This run uses the IHP SG13G2 PDK with a modified .lib file. The gates' delay, capacitance and power values were changed, so the results differ from those of the original IHP SG13G2. The other PDK files (.lef, .gds, wire RC) are unchanged.

[src/rtl/sparc_alu_pkg.sv]
// Shared definitions for the SPARC ALU sequencer: opcode constants,
// the legal-opcode decode, the icc-update decode and the FSM encoding.
package sparc_alu_pkg;

    localparam int OPC_W = 6;

    localparam logic [OPC_W-1:0] OP_ADD    = 6'h00;
    localparam logic [OPC_W-1:0] OP_AND    = 6'h01;
    localparam logic [OPC_W-1:0] OP_OR     = 6'h02;
    localparam logic [OPC_W-1:0] OP_XOR    = 6'h03;
    localparam logic [OPC_W-1:0] OP_SUB    = 6'h04;
    localparam logic [OPC_W-1:0] OP_ANDN   = 6'h05;
    localparam logic [OPC_W-1:0] OP_ORN    = 6'h06;
    localparam logic [OPC_W-1:0] OP_XNOR   = 6'h07;
    localparam logic [OPC_W-1:0] OP_ADDX   = 6'h08;
    localparam logic [OPC_W-1:0] OP_SUBX   = 6'h0C;
    localparam logic [OPC_W-1:0] OP_ADDCC  = 6'h10;
    localparam logic [OPC_W-1:0] OP_ANDCC  = 6'h11;
    localparam logic [OPC_W-1:0] OP_ORCC   = 6'h12;
    localparam logic [OPC_W-1:0] OP_XORCC  = 6'h13;
    localparam logic [OPC_W-1:0] OP_SUBCC  = 6'h14;
    localparam logic [OPC_W-1:0] OP_ANDNCC = 6'h15;
    localparam logic [OPC_W-1:0] OP_ORNCC  = 6'h16;
    localparam logic [OPC_W-1:0] OP_XNORCC = 6'h17;
    localparam logic [OPC_W-1:0] OP_ADDXCC = 6'h18;
    localparam logic [OPC_W-1:0] OP_SUBXCC = 6'h1C;
    localparam logic [OPC_W-1:0] OP_SLL    = 6'h25;
    localparam logic [OPC_W-1:0] OP_SRL    = 6'h26;
    localparam logic [OPC_W-1:0] OP_SRA    = 6'h27;

    typedef enum logic [2:0] {
        IDLE    = 3'd0,
        ISSUE   = 3'd1,
        SAMPLE  = 3'd2,
        MISSUE  = 3'd3,
        MSAMPLE = 3'd4,
        RESP    = 3'd5
    } seq_state_e;

    // Opcodes the ALU implements; anything else completes with an error.
    function automatic logic op_legal(input logic [OPC_W-1:0] op);
        return op inside {[OP_ADD:OP_ADDX], OP_SUBX, [OP_ADDCC:OP_ADDXCC],
                          OP_SUBXCC, [OP_SLL:OP_SRA]};
    endfunction

    // The cc variants (bit 4 set, bit 5 clear) write the icc flags.
    function automatic logic op_sets_icc(input logic [OPC_W-1:0] op);
        return op[4] & ~op[5];
    endfunction

endpackage

[src/rtl/alu_seq_mul.sv]
// Shift-add unsigned multiply datapath for alu_seq_ctrl. Each step the ALU
// adds the partial sum (hi) and either the multiplicand or zero; the carry,
// sum and low word are then shifted right by one. Compiled only when
// ALU_SEQ_MUL_EN is defined.
`ifdef ALU_SEQ_MUL_EN
module alu_seq_mul
    import sparc_alu_pkg::*;
#(
    parameter int XLEN      = 32,
    parameter int MUL_STEPS = 32
) (
    input  logic            clk,
    input  logic            reset,
    input  logic            load,
    input  logic [XLEN-1:0] a,
    input  logic [XLEN-1:0] b,
    input  logic            step_en,
    input  logic [XLEN-1:0] alu_result,
    input  logic            alu_c,
    output logic [XLEN-1:0] hi,
    output logic [XLEN-1:0] addend,
    output logic [XLEN-1:0] hi_next,
    output logic [XLEN-1:0] lo_next,
    output logic            last
);

    localparam int STEP_W = $clog2(MUL_STEPS);

    logic [XLEN-1:0]   lo;
    logic [XLEN-1:0]   m;
    logic [STEP_W-1:0] step;

    assign addend  = lo[0] ? m : '0;
    assign hi_next = {alu_c, alu_result[XLEN-1:1]};
    assign lo_next = {alu_result[0], lo[XLEN-1:1]};
    assign last    = (step == STEP_W'(MUL_STEPS - 1));

    // Operand and partial-product registers: loaded on accept, shifted per step.
    always_ff @(posedge clk) begin
        if (load) begin
            hi <= '0;
            lo <= a;
            m  <= b;
        end else if (step_en) begin
            hi <= hi_next;
            lo <= lo_next;
        end
    end

    // Step counter, restarted on every multiply accept.
    always_ff @(posedge clk or posedge reset) begin
        if (reset) begin
            step <= '0;
        end else if (load) begin
            step <= '0;
        end else if (step_en) begin
            step <= step + 1'b1;
        end
    end

endmodule
`endif

[src/rtl/alu_seq_ctrl.sv]
// Sequencer and icc owner for the 32-bit SPARC ALU. Takes one request at a
// time, issues it to the external ALU with an ALUE toggle, samples the result
// a cycle later and holds the response until it is accepted.
// Optional feature macro: ALU_SEQ_MUL_EN adds a 32-step unsigned multiply
// that iterates the ALU adder; without it a multiply request returns an error.
module alu_seq_ctrl
    import sparc_alu_pkg::*;
#(
    parameter int XLEN      = 32,
    parameter int MUL_STEPS = 32
) (
    input  logic             clk,
    input  logic             reset,
    input  logic             req_valid,
    output logic             req_ready,
    input  logic [OPC_W-1:0] req_opcode,
    input  logic             req_mul,
    input  logic [XLEN-1:0]  req_a,
    input  logic [XLEN-1:0]  req_b,
    output logic             rsp_valid,
    input  logic             rsp_ready,
    output logic [XLEN-1:0]  rsp_result,
    output logic [XLEN-1:0]  rsp_hi,
    output logic             rsp_err,
    output logic [OPC_W-1:0] alu_opcode,
    output logic [XLEN-1:0]  alu_a,
    output logic [XLEN-1:0]  alu_b,
    output logic             alu_carry,
    output logic             alu_e,
    input  logic [XLEN-1:0]  alu_result,
    input  logic             alu_n,
    input  logic             alu_z,
    input  logic             alu_v,
    input  logic             alu_c,
    output logic             icc_n,
    output logic             icc_z,
    output logic             icc_v,
    output logic             icc_c
);

    // The multiply needs exactly one shift-add step per operand bit.
    if (XLEN != 32 || MUL_STEPS != XLEN) begin : g_cfg_check
        $error("alu_seq_ctrl: only XLEN = MUL_STEPS = 32 is supported");
    end

    seq_state_e       state;
    logic             accept;
    logic [OPC_W-1:0] op_q;
    logic [XLEN-1:0]  a_q;
    logic [XLEN-1:0]  b_q;

    assign accept = (state == IDLE) && req_valid && req_ready;

`ifdef ALU_SEQ_MUL_EN
    logic [XLEN-1:0] mul_hi;
    logic [XLEN-1:0] mul_addend;
    logic [XLEN-1:0] mul_hi_next;
    logic [XLEN-1:0] mul_lo_next;
    logic            mul_last;

    alu_seq_mul #(
        .XLEN      (XLEN),
        .MUL_STEPS (MUL_STEPS)
    ) u_mul (
        .clk        (clk),
        .reset      (reset),
        .load       (accept && req_mul),
        .a          (req_a),
        .b          (req_b),
        .step_en    (state == MSAMPLE),
        .alu_result (alu_result),
        .alu_c      (alu_c),
        .hi         (mul_hi),
        .addend     (mul_addend),
        .hi_next    (mul_hi_next),
        .lo_next    (mul_lo_next),
        .last       (mul_last)
    );
`else
    assign rsp_hi = '0;
`endif

    // Request capture; only the opcode and operands of an ALU op are needed later.
    always_ff @(posedge clk) begin
        if (accept) begin
            op_q <= req_opcode;
            a_q  <= req_a;
            b_q  <= req_b;
        end
    end

    // Sequencer FSM with registered handshake, ALU drive, response and icc.
    always_ff @(posedge clk or posedge reset) begin
        if (reset) begin
            state      <= IDLE;
            req_ready  <= 1'b0;
            rsp_valid  <= 1'b0;
            rsp_result <= '0;
            rsp_err    <= 1'b0;
`ifdef ALU_SEQ_MUL_EN
            rsp_hi     <= '0;
`endif
            alu_opcode <= '0;
            alu_a      <= '0;
            alu_b      <= '0;
            alu_carry  <= 1'b0;
            alu_e      <= 1'b0;
            {icc_n, icc_z, icc_v, icc_c} <= 4'b0000;
        end else begin
            case (state)
                IDLE: begin
                    if (accept) begin
                        req_ready  <= 1'b0;
                        rsp_result <= '0;
                        rsp_err    <= 1'b0;
`ifdef ALU_SEQ_MUL_EN
                        rsp_hi     <= '0;
`endif
                        if (req_mul) begin
`ifdef ALU_SEQ_MUL_EN
                            state     <= MISSUE;
`else
                            state     <= RESP;
                            rsp_valid <= 1'b1;
                            rsp_err   <= 1'b1;
`endif
                        end else if (op_legal(req_opcode)) begin
                            state <= ISSUE;
                        end else begin
                            state     <= RESP;
                            rsp_valid <= 1'b1;
                            rsp_err   <= 1'b1;
                        end
                    end else begin
                        req_ready <= 1'b1;
                    end
                end
                ISSUE: begin
                    alu_opcode <= op_q;
                    alu_a      <= a_q;
                    alu_b      <= b_q;
                    alu_carry  <= icc_c;
                    alu_e      <= ~alu_e;
                    state      <= SAMPLE;
                end
                SAMPLE: begin
                    rsp_result <= alu_result;
                    if (op_sets_icc(op_q)) begin
                        {icc_n, icc_z, icc_v, icc_c} <= {alu_n, alu_z, alu_v, alu_c};
                    end
                    rsp_valid <= 1'b1;
                    state     <= RESP;
                end
`ifdef ALU_SEQ_MUL_EN
                MISSUE: begin
                    alu_opcode <= OP_ADDCC;
                    alu_a      <= mul_hi;
                    alu_b      <= mul_addend;
                    alu_carry  <= 1'b0;
                    alu_e      <= ~alu_e;
                    state      <= MSAMPLE;
                end
                MSAMPLE: begin
                    if (mul_last) begin
                        rsp_result <= mul_lo_next;
                        rsp_hi     <= mul_hi_next;
                        rsp_valid  <= 1'b1;
                        state      <= RESP;
                    end else begin
                        state <= MISSUE;
                    end
                end
`endif
                RESP: begin
                    if (rsp_ready) begin
                        rsp_valid <= 1'b0;
                        req_ready <= 1'b1;
                        state     <= IDLE;
                    end
                end
                default: begin
                    state <= IDLE;
                end
            endcase
        end
    end

endmodule
[config.mk]
export PLATFORM = ihp-sg13g2
export DESIGN_NAME = alu_seq_ctrl
export DESIGN_NICKNAME = d
export VERILOG_FILES = /design/src/rtl/sparc_alu_pkg.sv /design/src/rtl/alu_seq_mul.sv /design/src/rtl/alu_seq_ctrl.sv
export SDC_FILE = /design/constraint.sdc
export NUM_CORES = 1
export LEC_CHECK = 0
export ABC_CLOCK_PERIOD_IN_PS = 1650
export BUFFER_PORTS_ARGS = -buffer_cell sg13g2_buf_2
export CORE_ASPECT_RATIO = 1.2
export CORE_MARGIN = 25
export CORE_UTILIZATION = 46
export DETAILED_ROUTE_END_ITERATION = 7
export LIB_FILES = /design/modified/sg13g2_stdcell_typ_1p20V_25C.lib
export PLACE_DENSITY_LB_ADDON = 0.1
export SYNTH_ARGS = -nofsm -noshare
export SYNTH_HDL_FRONTEND = slang
export SYNTH_SLANG_ARGS = --single-unit
[constraint.sdc]
create_clock -name clk -period 1.65 [get_ports clk]
set_input_delay 0.0825 -clock clk [delete_from_list [all_inputs] [get_ports clk]]
set_output_delay 0.0825 -clock clk [all_outputs]
set_load 0.01 [all_outputs]
[ihp-sg13g2_excerpts/config.mk]
# Some lines of ihp-sg13g2/config.mk
# The design's config.mk overrides what is set with ?=.
export DONT_USE_CELLS += \
sg13g2_lgcp_1 \
sg13g2_sighold \
sg13g2_slgcp_1 \
sg13g2_dfrbp_2
export CORE_MARGIN ?= 17.5
export PLACE_DENSITY ?= 0.65
export MIN_ROUTING_LAYER    ?= Metal2
export MAX_ROUTING_LAYER    ?= Metal5
[ihp-sg13g2_excerpts/tech.lef]
# Some lines of ihp-sg13g2/lef/sg13g2_tech.lef
LAYER Metal1
  TYPE ROUTING ;
  DIRECTION HORIZONTAL ;
  PITCH 0.42 ;
  WIDTH 0.16 ;
END Metal1
LAYER Metal2
  TYPE ROUTING ;
  DIRECTION VERTICAL ;
  PITCH 0.48 ;
  WIDTH 0.20 ;
END Metal2
LAYER Metal3
  TYPE ROUTING ;
  DIRECTION HORIZONTAL ;
  PITCH 0.42 ;
  WIDTH 0.20 ;
END Metal3
LAYER Metal4
  TYPE ROUTING ;
  DIRECTION VERTICAL ;
  PITCH 0.48 ;
  WIDTH 0.20 ;
END Metal4
LAYER Metal5
  TYPE ROUTING ;
  DIRECTION HORIZONTAL ;
  PITCH 0.42 ;
  WIDTH 0.20 ;
END Metal5
# Some lines of ihp-sg13g2/lef/sg13g2_stdcell.lef
SITE CoreSite
  CLASS CORE ;
  SIZE 0.48 BY 3.78 ;
END CoreSite
[ihp-sg13g2_excerpts/setRC.tcl]
# Some lines of ihp-sg13g2/setRC.tcl
# Resistance in kohm and capacitance in pF, per um of wire. Final timing uses extracted values instead.
set_layer_rc -layer Metal2 -resistance 2.53519E-03 -capacitance 1.69121E-04
set_layer_rc -layer Metal3 -resistance 1.54329E-03 -capacitance 1.82832E-04
set_layer_rc -layer Metal4 -resistance 6.31424E-04 -capacitance 1.66454E-04
set_layer_rc -layer Metal5 -resistance 6.84051E-04 -capacitance 8.57431E-05
set_wire_rc -signal -resistance 2.07259E-03 -capacitance 1.73072E-04
set_wire_rc -clock -resistance 2.48603E-03 -capacitance 1.44812E-04
[ihp-sg13g2_excerpts/modified/cells.lib]
/* modified .lib: these are not the original PDK's values */
/* An excerpt, not the whole library; the values are the modified ones that the flow read. It holds,
   for a selection of cell families, the type with the most total area after synthesis of the first
   run. It also covers part of the worst setup path after layout of the first run. Delay tables are
   given for some arcs of that path, cut to the rows and columns near its slews and loads. Where
   several tables fit an arc's edges, the slowest sets its delay; tables that set no delay on this
   path are left out. Further tables are examples, with their first few index points only. Other
   cells, attributes and tables are omitted. */
/* /design/modified/sg13g2_stdcell_typ_1p20V_25C.lib (modified) */
library (sg13g2_stdcell_typ_1p20V_25C) {
  delay_model : table_lookup;
  capacitive_load_unit (1,pf);
  leakage_power_unit : "1pW";
  time_unit : "1ns";
  voltage_unit : "1V";
  nom_voltage : 1.2;
  power_lut_template (POWER_7x7ds1) {
    variable_1 : input_transition_time;
    variable_2 : total_output_net_capacitance;
  }
  lu_table_template (TIMING_DELAY_7x7ds1) {
    variable_1 : input_net_transition;
    variable_2 : total_output_net_capacitance;
  }
  power_lut_template (passive_POWER_7x1ds1) {
    variable_1 : input_transition_time;
  }
  cell (sg13g2_a22oi_1) {
    area : 10.8486;
    cell_leakage_power : 63.8779;
    pin (Y) {
      direction : "output";
      function : "!((A1*A2)+(B1*B2))";
      timing () {
        related_pin : "A1";
        timing_sense : negative_unate;
        timing_type : combinational;
        cell_rise (TIMING_DELAY_7x7ds1) {
          index_1 ("0.0186, 0.0966");
          index_2 ("0.001, 0.0234, 0.039");
          values ( \
            "0.0346082, 0.118752, 0.176474", \
            "0.0524979, 0.140068, 0.198029" \
          );
        }
      }
      internal_power () {
        related_pin : "B2";
        rise_power (POWER_7x7ds1) {
          index_1 ("0.0186, 0.0966");
          index_2 ("0.001, 0.0234");
          values ( \
            "0.00346487, 0.00379205", \
            "0.0031103, 0.00348929" \
          );
        }
      }
    }
    pin (A1) {
      direction : "input";
      capacitance : 0.00307257;
      rise_capacitance : 0.00304976;
      fall_capacitance : 0.00309538;
    }
    pin (A2) {
      direction : "input";
      capacitance : 0.00306473;
      rise_capacitance : 0.00311559;
      fall_capacitance : 0.00301389;
    }
    pin (B1) {
      direction : "input";
      capacitance : 0.00300749;
      rise_capacitance : 0.0031433;
      fall_capacitance : 0.00287169;
    }
    pin (B2) {
      direction : "input";
      capacitance : 0.00298524;
      rise_capacitance : 0.003048;
      fall_capacitance : 0.00292248;
    }
  }
  cell (sg13g2_and2_1) {
    area : 9.072;
    cell_leakage_power : 70.1811;
    pin (X) {
      direction : "output";
      function : "(A*B)";
      timing () {
        related_pin : "A";
        timing_sense : positive_unate;
        timing_type : combinational;
        cell_rise (TIMING_DELAY_7x7ds1) {
          index_1 ("0.0186, 0.0966");
          index_2 ("0.001, 0.0234");
          values ( \
            "0.0477342, 0.097259", \
            "0.0709108, 0.121136" \
          );
        }
      }
    }
    pin (A) {
      direction : "input";
      capacitance : 0.00246628;
      rise_capacitance : 0.00246804;
      fall_capacitance : 0.00246452;
    }
    pin (B) {
      direction : "input";
      capacitance : 0.00246004;
      rise_capacitance : 0.00251181;
      fall_capacitance : 0.00240826;
    }
  }
  cell (sg13g2_buf_1) {
    area : 7.2576;
    pin (X) {
      direction : "output";
      function : "A";
      timing () {
        related_pin : "A";
        timing_sense : positive_unate;
        timing_type : combinational;
        cell_rise (TIMING_DELAY_7x7ds1) {
          index_1 ("0.0966, 0.174, 0.3294");
          index_2 ("0.0234, 0.039, 0.0648, 0.108");
          values ( \
            "0.125352, 0.162015, 0.22234, 0.32342", \
            "0.143454, 0.180048, 0.240474, 0.34142", \
            "0.170271, 0.206796, 0.266949, 0.367776" \
          );
        }
      }
    }
    pin (A) {
      direction : "input";
      capacitance : 0.0024671;
      rise_capacitance : 0.00249908;
      fall_capacitance : 0.00243511;
    }
  }
  cell (sg13g2_buf_16) {
    area : 45.36;
    cell_leakage_power : 692.695;
    pin (X) {
      direction : "output";
      function : "A";
    }
    pin (A) {
      direction : "input";
      capacitance : 0.0185844;
      rise_capacitance : 0.018896;
      fall_capacitance : 0.0182728;
    }
  }
  cell (sg13g2_dfrbpq_1) {
    area : 48.9888;
    cell_leakage_power : 214.417;
    pin (Q) {
      direction : "output";
      function : "IQ";
      timing () {
        related_pin : "CLK";
        timing_sense : non_unate;
        timing_type : rising_edge;
        cell_rise (TIMING_DELAY_7x7ds1) {
          index_1 ("0.0186, 0.0966");
          index_2 ("0.001, 0.0234");
          values ( \
            "0.090661, 0.128502", \
            "0.112452, 0.150627" \
          );
        }
      }
    }
    pin (CLK) {
      direction : "input";
      capacitance : 0.00276968;
      rise_capacitance : 0.00296935;
      fall_capacitance : 0.00253673;
      internal_power () {
        rise_power (passive_POWER_7x1ds1) {
          index_1 ("0.0186, 0.0966, 0.174");
          values ( \
            "0.0185586, 0.0179096, 0.017954" \
          );
        }
      }
    }
    pin (D) {
      direction : "input";
      capacitance : 0.00141962;
      rise_capacitance : 0.00140953;
      fall_capacitance : 0.00142972;
    }
    pin (RESET_B) {
      direction : "input";
      capacitance : 0.00508666;
      rise_capacitance : 0.00509659;
      fall_capacitance : 0.00507838;
    }
    ff (IQ,IQN) {
      clear : "RESET_B'";
      clocked_on : "CLK";
      next_state : "D";
    }
  }
  cell (sg13g2_inv_1) {
    area : 5.4432;
    cell_leakage_power : 35.9118;
    pin (Y) {
      direction : "output";
      function : "!(A)";
      timing () {
        related_pin : "A";
        timing_sense : negative_unate;
        timing_type : combinational;
        cell_rise (TIMING_DELAY_7x7ds1) {
          index_1 ("0.0186, 0.0966, 0.174");
          index_2 ("0.001, 0.0234, 0.039");
          values ( \
            "0.0166574, 0.0687665, 0.103791", \
            "0.0322651, 0.103177, 0.139597", \
            "0.040062, 0.130434, 0.171102" \
          );
        }
      }
    }
    pin (A) {
      direction : "input";
      capacitance : 0.00369901;
      rise_capacitance : 0.00376577;
      fall_capacitance : 0.00363227;
    }
  }
  cell (sg13g2_mux2_1) {
    area : 18.144;
    cell_leakage_power : 128.096;
    pin (X) {
      direction : "output";
      function : "(!S*A0)+(S*A1)";
      timing () {
        related_pin : "S";
        timing_sense : negative_unate;
        timing_type : combinational;
        when : "(A0 * !A1)";
        cell_fall (TIMING_DELAY_7x7ds1) {
          index_1 ("0.0966, 0.174, 0.3294");
          index_2 ("0.001, 0.0234, 0.039");
          values ( \
            "0.108355, 0.149938, 0.172775", \
            "0.121758, 0.163266, 0.186197", \
            "0.140983, 0.182551, 0.205418" \
          );
        }
      }
      internal_power () {
        related_pin : "S";
        rise_power (POWER_7x7ds1) {
          index_1 ("0.0186, 0.0966");
          index_2 ("0.001, 0.0234");
          values ( \
            "0.0133429, 0.0139023", \
            "0.0132086, 0.0137397" \
          );
        }
      }
    }
    pin (A0) {
      direction : "input";
      capacitance : 0.00264152;
      rise_capacitance : 0.00268186;
      fall_capacitance : 0.00260118;
    }
    pin (A1) {
      direction : "input";
      capacitance : 0.00274038;
      rise_capacitance : 0.00278056;
      fall_capacitance : 0.0027002;
    }
    pin (S) {
      direction : "input";
      capacitance : 0.00479779;
      rise_capacitance : 0.00484176;
      fall_capacitance : 0.00475383;
    }
  }
  cell (sg13g2_nand3_1) {
    area : 9.072;
    cell_leakage_power : 57.542;
    pin (Y) {
      direction : "output";
      function : "!(A*B*C)";
      timing () {
        related_pin : "A";
        timing_sense : negative_unate;
        timing_type : combinational;
        cell_rise (TIMING_DELAY_7x7ds1) {
          index_1 ("0.0186, 0.0966");
          index_2 ("0.001, 0.0234, 0.039");
          values ( \
            "0.0258748, 0.0902811, 0.133952", \
            "0.0497871, 0.133692, 0.178767" \
          );
        }
      }
    }
    pin (A) {
      direction : "input";
      capacitance : 0.00285097;
      rise_capacitance : 0.00288658;
      fall_capacitance : 0.00281536;
    }
    pin (B) {
      direction : "input";
      capacitance : 0.0029794;
      rise_capacitance : 0.00308376;
      fall_capacitance : 0.00287503;
    }
    pin (C) {
      direction : "input";
      capacitance : 0.00294938;
      rise_capacitance : 0.00306925;
      fall_capacitance : 0.00282951;
    }
  }
  cell (sg13g2_nor2b_1) {
    area : 9.072;
    cell_leakage_power : 79.4574;
    pin (Y) {
      direction : "output";
      function : "!(A+!B_N)";
      timing () {
        related_pin : "B_N";
        timing_sense : positive_unate;
        timing_type : combinational;
        cell_rise (TIMING_DELAY_7x7ds1) {
          index_1 ("0.0186, 0.0966, 0.174");
          index_2 ("0.001, 0.0234, 0.039, 0.0648");
          values ( \
            "0.0539179, 0.152399, 0.219745, 0.331021", \
            "0.0790717, 0.177739, 0.245292, 0.356681", \
            "0.0952417, 0.194045, 0.261573, 0.373042" \
          );
        }
      }
    }
    pin (A) {
      direction : "input";
      capacitance : 0.00245572;
      rise_capacitance : 0.0025178;
      fall_capacitance : 0.00239365;
    }
    pin (B_N) {
      direction : "input";
      capacitance : 0.00190338;
      rise_capacitance : 0.00192875;
      fall_capacitance : 0.00187802;
    }
  }
  cell (sg13g2_o21ai_1) {
    area : 9.072;
    cell_leakage_power : 83.5824;
    pin (Y) {
      direction : "output";
      function : "!((A1+A2)*B1)";
      timing () {
        related_pin : "A1";
        timing_sense : negative_unate;
        timing_type : combinational;
        cell_rise (TIMING_DELAY_7x7ds1) {
          index_1 ("0.0186, 0.0966, 0.174");
          index_2 ("0.001, 0.0234, 0.039");
          values ( \
            "0.043447, 0.145358, 0.21514", \
            "0.0619764, 0.166421, 0.236387", \
            "0.0740246, 0.184447, 0.254669" \
          );
        }
      }
    }
    pin (A1) {
      direction : "input";
      capacitance : 0.00374242;
      rise_capacitance : 0.00384524;
      fall_capacitance : 0.0036396;
    }
    pin (A2) {
      direction : "input";
      capacitance : 0.00370807;
      rise_capacitance : 0.00391557;
      fall_capacitance : 0.00350056;
    }
    pin (B1) {
      direction : "input";
      capacitance : 0.00356269;
      rise_capacitance : 0.00366258;
      fall_capacitance : 0.0034628;
    }
  }
  cell (sg13g2_or2_1) {
    area : 9.072;
    cell_leakage_power : 66.6391;
    pin (X) {
      direction : "output";
      function : "(A+B)";
      timing () {
        related_pin : "A";
        timing_sense : positive_unate;
        timing_type : combinational;
        cell_rise (TIMING_DELAY_7x7ds1) {
          index_1 ("0.0186, 0.0966, 0.174");
          index_2 ("0.001, 0.0234");
          values ( \
            "0.0535484, 0.116224", \
            "0.0888539, 0.152027", \
            "0.111622, 0.175621" \
          );
        }
      }
    }
    pin (A) {
      direction : "input";
      capacitance : 0.00237;
      rise_capacitance : 0.00236093;
      fall_capacitance : 0.00237906;
    }
    pin (B) {
      direction : "input";
      capacitance : 0.00220524;
      rise_capacitance : 0.002255;
      fall_capacitance : 0.00215546;
    }
  }
  cell (sg13g2_tiehi) {
    area : 7.2576;
    cell_leakage_power : 40.0656;
    pin (L_HI) {
      direction : "output";
      function : "1";
    }
  }
  cell (sg13g2_xor2_1) {
    area : 14.5152;
    cell_leakage_power : 127.524;
    pin (X) {
      direction : "output";
      function : "(A^B)";
      timing () {
        related_pin : "A";
        timing_sense : non_unate;
        timing_type : combinational;
        cell_rise (TIMING_DELAY_7x7ds1) {
          index_1 ("0.0186, 0.0966");
          index_2 ("0.001, 0.0234");
          values ( \
            "0.0422829, 0.13728", \
            "0.0628845, 0.161112" \
          );
        }
      }
    }
    pin (A) {
      direction : "input";
      capacitance : 0.00591763;
      rise_capacitance : 0.00598806;
      fall_capacitance : 0.00584719;
    }
    pin (B) {
      direction : "input";
      capacitance : 0.00528968;
      rise_capacitance : 0.00537327;
      fall_capacitance : 0.00520608;
    }
  }
}
# results with the modified .lib
; ---- Use of the excerpt's cells after synthesis of the first run
[synth_cell_usage]
columns = cell, n, area_um2
row1 = dfrbpq_1, 184, 9013.9
row2 = mux2_1, 144, 2612.7
row3 = a22oi_1, 32, 347.2
row4 = buf_16, 7, 317.5
row5 = buf_1, 32, 232.2
row6 = inv_1, 36, 196.0
row7 = nand3_1, 4, 36.3
row8 = o21ai_1, 4, 36.3
row9 = nor2b_1, 3, 27.2
row10 = or2_1, 2, 18.1
row11 = xor2_1, 1, 14.5
row12 = and2_1, 1, 9.1
row13 = tiehi, 1, 7.3
row14 = types not in the excerpt (15), 40, 533.4
row15 = all cells, 491, 13401.8

; ---- Cell delays on the worst setup path of the routed design of the first run
; Loads are pin plus wire capacitance. Wire resistance can move a delay away from a plain table lookup.
[layout_path_start]
path_type = reg-to-reg
launch_clock_arrival_ns = 0.3217
[layout_path_arcs]
columns = cell, arc, edge_in_out, wire_delay_in_ns, in_slew_ns, fanout, output_load_pF, arc_delay_ns
row1 = dfrbpq_1, CLK to Q, rise to rise, 0.0000, 0.0221, 5, 0.0204, 0.1243
row2 = nor2b_1, B_N to Y, rise to rise, 0.0001, 0.0523, 3, 0.0116, 0.1114
row3 = nor2b_1, B_N to Y, rise to rise, 0.0001, 0.0852, 7, 0.0395, 0.2431
row4 = buf_1, A to X, rise to rise, 0.0008, 0.2506, 7, 0.0373, 0.1890
row5 = buf_1, A to X, rise to rise, 0.0006, 0.1328, 8, 0.0501, 0.1959
row6 = mux2_1, S to X, rise to fall, 0.0011, 0.1755, 1, 0.0035, 0.1265
[layout_capture]
arrival_time_ns = 1.3147
t_required_ns = 1.8911
path_slack_ns = 0.5764

# results with the modified .lib
==> results of run 1 <==
worst max-delay path, delay by kind of cell, from the launching register on:
family | cells | cell delay (ps)
buf+inv | 2 | 390
simple gates | 2 | 350
flops | 1 | 120
mux | 1 | 130
Yosys cell counts:
master / n
sg13g2_a21o_1: 1
sg13g2_a21oi_1: 4
sg13g2_a22oi_1: 32
sg13g2_and2_1: 1
sg13g2_buf_1: 32
sg13g2_buf_16: 7
sg13g2_buf_2: 8
sg13g2_buf_4: 2
sg13g2_buf_8: 10
sg13g2_dfrbpq_1: 184
sg13g2_inv_1: 36
sg13g2_mux2_1: 144
sg13g2_nand2_1: 4
sg13g2_nand2b_1: 1
sg13g2_nand3_1: 4
sg13g2_nand3b_1: 2
sg13g2_nand4_1: 1
sg13g2_nor2_1: 1
sg13g2_nor2_2: 1
sg13g2_nor2b_1: 3
sg13g2_nor3_1: 2
sg13g2_nor3_2: 1
sg13g2_o21ai_1: 4
sg13g2_or2_1: 2
sg13g2_or3_1: 1
sg13g2_tiehi: 1
sg13g2_tielo: 1
sg13g2_xor2_1: 1
metrics by stage:
stage | setup slack, ps | instances | total power, mW | cell area [µm²] | hold slack (ps)
4_1_cts | 556.4 | 970 | 26.45 | 18990 | 18.52
6_report | 576.4 | 971 | 26.31 | 19000 | 166.5
2_1_floorplan | 704.2 | 591 | 19.54 | 14130 | 155.6
5_1_grt | 433.9 | 971 | 27.17 | 19000 | 115.0
3_3_place_gp | 603.2 | 804 | 20.81 | 15630 | 160.2
3_5_place_dp | 569.7 | 804 | 20.93 | 15630 | 160.2
power breakdown:
group / internal, mW / switching [mW]
clock: 3.91 / 1.39
sequential: 15.1 / 0.717
combinational: 3.46 / 1.74
total: 22.5 / 3.85
flip-flops by register name (all words and copies together) (netlist names), 3 cells and up:
| register | count |
|---|---|
| alu_b | 32 |
| state | 3 |
| alu_opcode | 6 |
| alu_a | 32 |
| a_q | 32 |
| rsp_result | 32 |
| b_q | 32 |
| op_q | 6 |
path summary, 6_finish.rpt:
kind                       startpoint             to  slack (ps)
max reg2reg                  state[0]       alu_a[2]         580
max in group asynchronous       reset  rsp_result[7]         810
max                          state[0]       alu_a[2]         580
min reg2reg                     alu_e          alu_e         170
min in group asynchronous       reset  rsp_result[8]         320
min                             alu_e          alu_e         170
cell type report:
cell class / count / area (µm²) / area share [%]
clock buffers: 57 / 1577 / 8.298
multi-input cells: 210 / 3291 / 17.32
flip-flops and latches: 184 / 9014 / 47.44
tie cells: 102 / 740.3 / 3.896
inverters: 36 / 197.8 / 1.041
repair buffers: 382 / 4182 / 22.01
logic make-up (layout without fill, tap and decap cells):
group	after synthesis	in the layout
compound gates	41	41
mux	144	144
xor+xnor	1	1
flops	184	184
other cells	2	102
buf+inv	95	475
simple gates	24	24
routing by layer:
metal   vias up  routed length [µm]  track usage [%]
Metal1     2667                   -                -
Metal2     2249               15710            19.92
Metal3       70               13250            12.95
Metal4        0                 576           0.1740
Metal5        -                   0                0
==> results by stage, run 1 <==
Synthesis:
- The post-synthesis share of cell area spent on and, or, nand and nor gates is 1.719%.
- In this run the cell area of the synthesized design comes to 13,400 µm².
- The share of the synthesized area in compound gates (AO/OA/AOI/OAI) is 3.227%.
- The count of synthesis-stage warnings from yosys is 1.
- The top-area cell type share of the netlist area is roughly two thirds.
- By area the synthesized netlist is led by sg13g2_dfrbpq_1 (67%), sg13g2_mux2_1 (19%), sg13g2_a22oi_1 (2.6%).
- sg13g2_dfrbpq_1 takes more of the synthesized area than any other cell.
- After synthesis, the largest family of logic cells by area is multiplexers.
- The synthesized-area fraction occupied by xor and xnor cells is less than 1%.
- The number of storage elements in the synthesis netlist is 184.
- The proportion of synthesized area in mux cells is approximately a fifth.
- The cell count after synthesis came out at roughly 490.
- Counting distinct cell types in the post-synthesis netlist gives 28.
- The synthesized area divided by synthesized cell count is about 27 µm².
- For this run, the register share of the synthesized area comes to between 60% and 70%.

Setup path:
- The worst reg2reg path depth is 5.
- The worst path required time is 1890 ps.
- The worst setup path is launched from a register.
- The critical path goes through nor2b_1, nor2b_1, buf_1, buf_1, mux2_1.
- The data arrival time of the worst path is approximately 1300 ps.
- The highest cell delay on the worst timing path is about 240 ps.
- The maximum net fanout on the critical path is 8.
- The critical path start-end classification is register to register.
- The category of the worst setup path capture point is a register.
- The cell type of the slowest stage on the worst timing path is sg13g2_nor2b_1.

Detailed routing:
- Dividing the detail-routed wire length by the instance count gives slightly above 30 µm.
- The first routing iteration left slightly above 300 violations.
- The count of nets left with antenna violations once routing finished came out at 0.
- The wire length reported by the detailed router is between 20,000 and 30,000 µm.
- The remaining design rule violation count is 0.
- In the routed layout, each cell is associated on average with a via count of ~5.
- Across all layers, the routed design uses around 5,000 vias.
- The pre-antenna-repair detailed-routing pass consisted of 6 iterations.

Die:
- The width of the die is 205.8 µm.
- ~250 I/O pins were placed.
- The tap cell instance count is 0.
- The overall die height is between 200 and 250 µm.
- The initial cell density of the core is a little under half.
- The die covers 48,780 µm².
- The standard-cell row count is 49.
- The core footprint is between 20,000 and 30,000 µm².

Timing:
- The maximum clock frequency is ~0.93 GHz.
- At the pin with the least slew margin, the transition time is about 250 ps.
- The final critical path takes up around 65% of the cycle.
- Setup repair after global routing left no endpoint under its margin.
- The count of final max-slew check failures is 0.
- The final hold violation count is 0.
- The max-fanout violation count is 1.
- The worst path needs approximately 1100 ps of the cycle, external delays included.
- The worst-case clock skew is about 15 ps.
- Setup violations remaining at the end of the flow were counted as 0.
- Headroom to the max-slew limit came out at between 90% and 100%.
- The setup TNS is 0 ps.

Pwr:
- The worst-case IR drop observed on VDD is ~10 mV.
- The total power per unit cell area is between 1000 and 1500 nW/µm².
- The standby leakage power is roughly 490 nW.

Global route:
- The via count of the first global-routing pass came to approximately 5,600.
- Entering global routing, the biggest net connects 17 pins.
- The global-route wire length before repair is around 43,000 µm.
- The initial antenna violation count was 0.
- The global-route congestion overflow total is 0.
- The overall fraction of global-route tracks in use is 8.063%.

Outcome:
- The checks that failed: max-fanout violations.
- The flow ran to the end, but the final reports show violations.

Clock tree:
- Counting every sink on the clock net gives 184.
- The number of H-tree branching levels is 5.
- Post-CTS repair changed the size of 0 cells.
- The clock tree from TritonCTS is built.
- The clock-pin slew of the registers on the worst-case setup and hold paths is 20 ps.
- The clock reaches the later pin of the worst-skew pair after 320 ps.
- The number of setup buffers added after CTS is 0.
- After clock tree synthesis, the flow added hold-fix buffers numbering 109.
- Clock tree synthesis selected as its root buffer the cell sg13g2_buf_8.
- The number of buffers between clock root and the deepest sink is 3.
- Buffers inserted during clock tree synthesis total between 40 and 50.

Final layout:
- The total of fill cells in the finished design is 1,247.
- The repair_antennas step left the layout with diodes totalling 0.
- The share of cells above drive strength 1 is approximately 30%.
- The library cell used most frequently in the layout, excluding fill and tap cells, is sg13g2_buf_2.
- Once layout is complete, the utilization of the core stands at 66.17%.
- From synthesis to final layout, the design area changed by 41.78%.
- At the end of the flow, the number of nets in the layout was around 1,100.
- The library cells used most frequently in the layout, excluding fill and tap cells, are sg13g2_buf_2 (235), sg13g2_dfrbpq_1 (184), sg13g2_mux2_1 (144), sg13g2_dlygate4sd3_1 (110), sg13g2_tiehi (70).

Worst hold path:
- The min-delay analysis places its worst path in the category register to register.
- Along the worst hold path, the cell count comes to 1.

Placed design:
- The count of buffers added on input and output ports is ~220.
- The half-perimeter wire length after detailed placement is about 23,000 µm.
- Routability-driven placement finished with a final weighted congestion of between 0.5 and 0.6.

Run:
- Across the run, the number of max-cap violations was 0.
Power figures use the tool's default switching activity.
==> run 2, diff against run 1 <==
Settings changed: ABC_CLOCK_PERIOD_IN_PS 1650 to 1070, CORE_UTILIZATION 46 to 51.
Clock period 1.65 ns to 1.07 ns, I/O delays scaled along.
# results with the modified .lib
==> results by stage, run 2 (same netlist as run 1, synthesis figures left out) <==
Clock tree:
- TritonCTS built the clock tree.
- The number of buffers between clock root and the deepest sink was 3 (unchanged).
- The tree is rooted in a sg13g2_buf_8.
- The number of setup buffers added after CTS is 0 (unchanged).
- The number of sinks handled by clock tree synthesis is 184 (unchanged).
- The number of hold buffers added after CTS is 108 (-0.92%).
- The clock-pin slew of the registers on the worst-case setup and hold paths is 20 ps (about the same).
- The quantity of gates resized following cts was 0 (unchanged).
- The number of H-tree branching levels is 5 (unchanged).
- The clock latency at the later pin of the worst-skew pair is 310 ps (about the same).
- The clock buffer count from CTS is 49 (unchanged).

Detailed routing:
- The Metal2 wire length came to 16,880 µm (+7.5%).
- The mean routed wirelength per cell was 30.69 µm (+0.89%).
- The number of nets with antenna violations after routing is 0 (unchanged).
- The Metal3 routed wirelength was 12,480 µm (-5.8%).
- The number of DRC violations after detailed-routing iteration 0 is 161 (-48%).
- The routed wire length on Metal4 is 552 µm (-4.2%).
- The detailed-routing iteration count for the pre-antenna-repair pass is 4 (-2).
- The wire length reported by the detailed router came to 29,920 µm (+1.3%).
- The routed via count divided by cell count came to 5.207 (+1.4%).
- The via total after detailed routing is 5,077 (+1.8%).
- The remaining design rule violation count was 0 (unchanged).

Final layout:
- The most common cell after layout, fill and taps aside is sg13g2_buf_2.
- Relative to the synthesized area, the layout overhead comes to 42.03%.
- The antenna diode count is 0 (unchanged).
- In the layout the commonest cells are sg13g2_buf_2 (235), sg13g2_dfrbpq_1 (184), sg13g2_mux2_1 (144), sg13g2_dlygate4sd3_1 (108), sg13g2_tiehi (70).
- The net count reported at finish is 1,080 (+0.37%).
- The share of cells above drive strength 1 is 29.64% (+0.084 points).
- The utilization after layout is 74.30% (+8.1 points).

Pwr:
- The standby leakage power is 355.4 nW (-27%).
- The maximum vdd drop came to 24.62 mV (+140%).
- The share of power burned in combinational logic is 19.9% (about the same).
- The share of total power consumed by net switching came to 14.78% (+0.15 points).
- The clock network fraction of total power is 20.2% (about the same).
- The internal power component is 34.68 mW (+54%).
- The portion of total power attributed to sequential cells is 59.9% (-0.2 points).
- The total power per unit cell area came to 2138 nW/µm² (+54%).
- The switching power of the nets is 6.015 mW (+56%).

Die:
- The initial cell density of the core was 52.31% (+5.6 points).
- The overall die height is 227.6 µm (-4.0%).
- The die area came to 45,060 µm² (-7.6%).
- The width of the die was 198.0 µm (-3.8%).
- The number of top-level pins is 254 (unchanged).
- The standard-cell row count was 46 (-6.1%).
- The tap cell instance count was 0 (unchanged).
- The core footprint is 25,620 µm² (-11%).

Placed design:
- The total of buffers placed on input and output ports is 221 (unchanged).
- The placer congestion estimate is 0.6058 (+4.3%).
- The half-perimeter wire length after detailed placement came to 22,580 µm (-0.51%).

Timing:
- The max-fanout violation count is 1 (unchanged).
- The total of endpoints with negative setup slack in the final report is 0 (unchanged).
- Setup repair after global routing left no endpoint under its margin.
- The maximum clock frequency was 1.163 GHz (+25%).
- The final worst hold slack is 26.26 ps (-140.3 ps).
- The count of final max-slew check failures came to 0 (unchanged).
- The worst-case clock skew is 4.557 ps (-10.55 ps).
- The slew of the pin with the lowest slew margin is 230.0 ps (-20.62 ps).
- The final hold violation count is 0 (unchanged).
- The final worst-path cycle share is 80.34% (+15 points).
- The clock period minus final worst setup slack is 859.7 ps (-213.9 ps).
- The worst slew margin relative to its limit is 90.83% (+0.82 points).
- The setup TNS is 0 ps (unchanged).

Worst hold path:
- The worst-case hold path end point is rsp_valid.
- The number of instances on the worst hold path came to 5 (+4).
- The beginning of the worst hold path is req_valid.
- The tightest min-delay check is of the input pin to register type.

Setup path:
- The launch instance of the worst register-to-register path is state[0].
- The critical path starts at state[0].
- STA classifies the critical path endpoint as a register.
- The slowest stage of the critical path is the sg13g2_dfrbpq_1 cell.
- The highest cell delay on the worst timing path is 130 ps (-110 ps).
- The critical path in this run is classified as register to register.
- In this run the critical register-to-register path is captured at alu_b[17].
- Traced cell by cell, the critical path runs through nor2b_1, nor2b_1, buf_2, buf_8, buf_2, mux2_1.
- The maximum net fanout on the critical path came to 8 (unchanged).
- The worst path required time is 1310 ps (-580 ps).
- The combined buffer and inverter count along the critical path is 3 (+1).
- The worst-case register-to-register setup slack is 210 ps (-370 ps).
- The startpoint class of the critical path is a register.
- The worst reg2reg path depth is 6 (+1).
- The critical path's top delay family is buffers and inverters.
- The data arrival time of the worst path is 1100 ps (-210 ps).

Global route:
- The via count of the first global-routing pass came to 5,632 (+0.39%).
- The pin count of the biggest net entering global routing is 17 (unchanged).
- The initial antenna violation count came to 0 (unchanged).
- The overall fraction of global-route tracks in use is 8.786% (+0.72 points).
- The global-route wire length before repair is 43,700 µm (+1.5%).
- The global-route congestion overflow total is 0 (unchanged).

Outcome:
- The flow ran to the end, but the final reports show violations.
- The checks that failed: max-fanout violations.

Run:
- The max capacitance violation total was 0 (unchanged).
==> run 2: cell count changes in the layout (fill, tap and decap cells not counted), sizes merged <==
cell | previous run | this run
buf | 329 | 335
dlygate4sd3 | 110 | 108
==> run 2: worst max-delay path by stage <==
stage | end | slack (ps) | cells after the start
after global routing | a_q[12] | 120 | 5
after global placement | alu_b[14] | 230 | 6
after floorplan | alu_a[0] | 150 | 1
final | alu_b[17] | 210 | 6
after detailed placement | alu_b[31] | 190 | 5
after CTS | alu_b[31] | 190 | 5
==> run 2: power groups by stage <==
stage / clock (mW) / combinational [mW] / sequential, mW
floorplan: 0 / 5.63 / 24.5
global placement: 0 / 7.66 / 24.4
detailed placement: 0 / 7.84 / 24.5
CTS: 8.27 / 8.16 / 24.4
global route: 8.57 / 8.69 / 24.7
finish: 8.21 / 8.10 / 24.4
==> run 2: area by class of cell <==
cell class / count / area, µm²
Clock buffer: 57 / 1577
Fill cell: 981 / 6586
Inverter: 36 / 197.8
Tie cell: 102 / 740.3
Multi-Input combinational cell: 210 / 3291
Sequential cell: 184 / 9014
Timing Repair Buffer: 386 / 4217
==> run 2: through the flow <==
step	cells	area (µm²)	setup slack, ps	power (mW)
floorplan	591	14130	153.2	30.13
global placement	810	15700	232.1	32.07
detailed placement	810	15700	192.7	32.33
CTS	975	19040	190.4	40.85
global route	975	19040	123.7	41.93
finish	975	19040	210.3	40.70
==> run 2: layer usage <==
metal / GRT usage [%] / vias to the layer above / part of all wire (%)
Metal1: - / 2681 / -
Metal2: 22.76 / 2328 / 56
Metal3: 13.16 / 68 / 42
Metal4: 0.3151 / 0 / 1.8
Metal5: 0 / - / 0
==> run 2: worst min-delay path, cell delays in order <==
cell,delay (ps)
sg13g2_buf_2,50
sg13g2_a21oi_1,50
sg13g2_nor2_1,60
sg13g2_o21ai_1,40
sg13g2_nand4_1,40
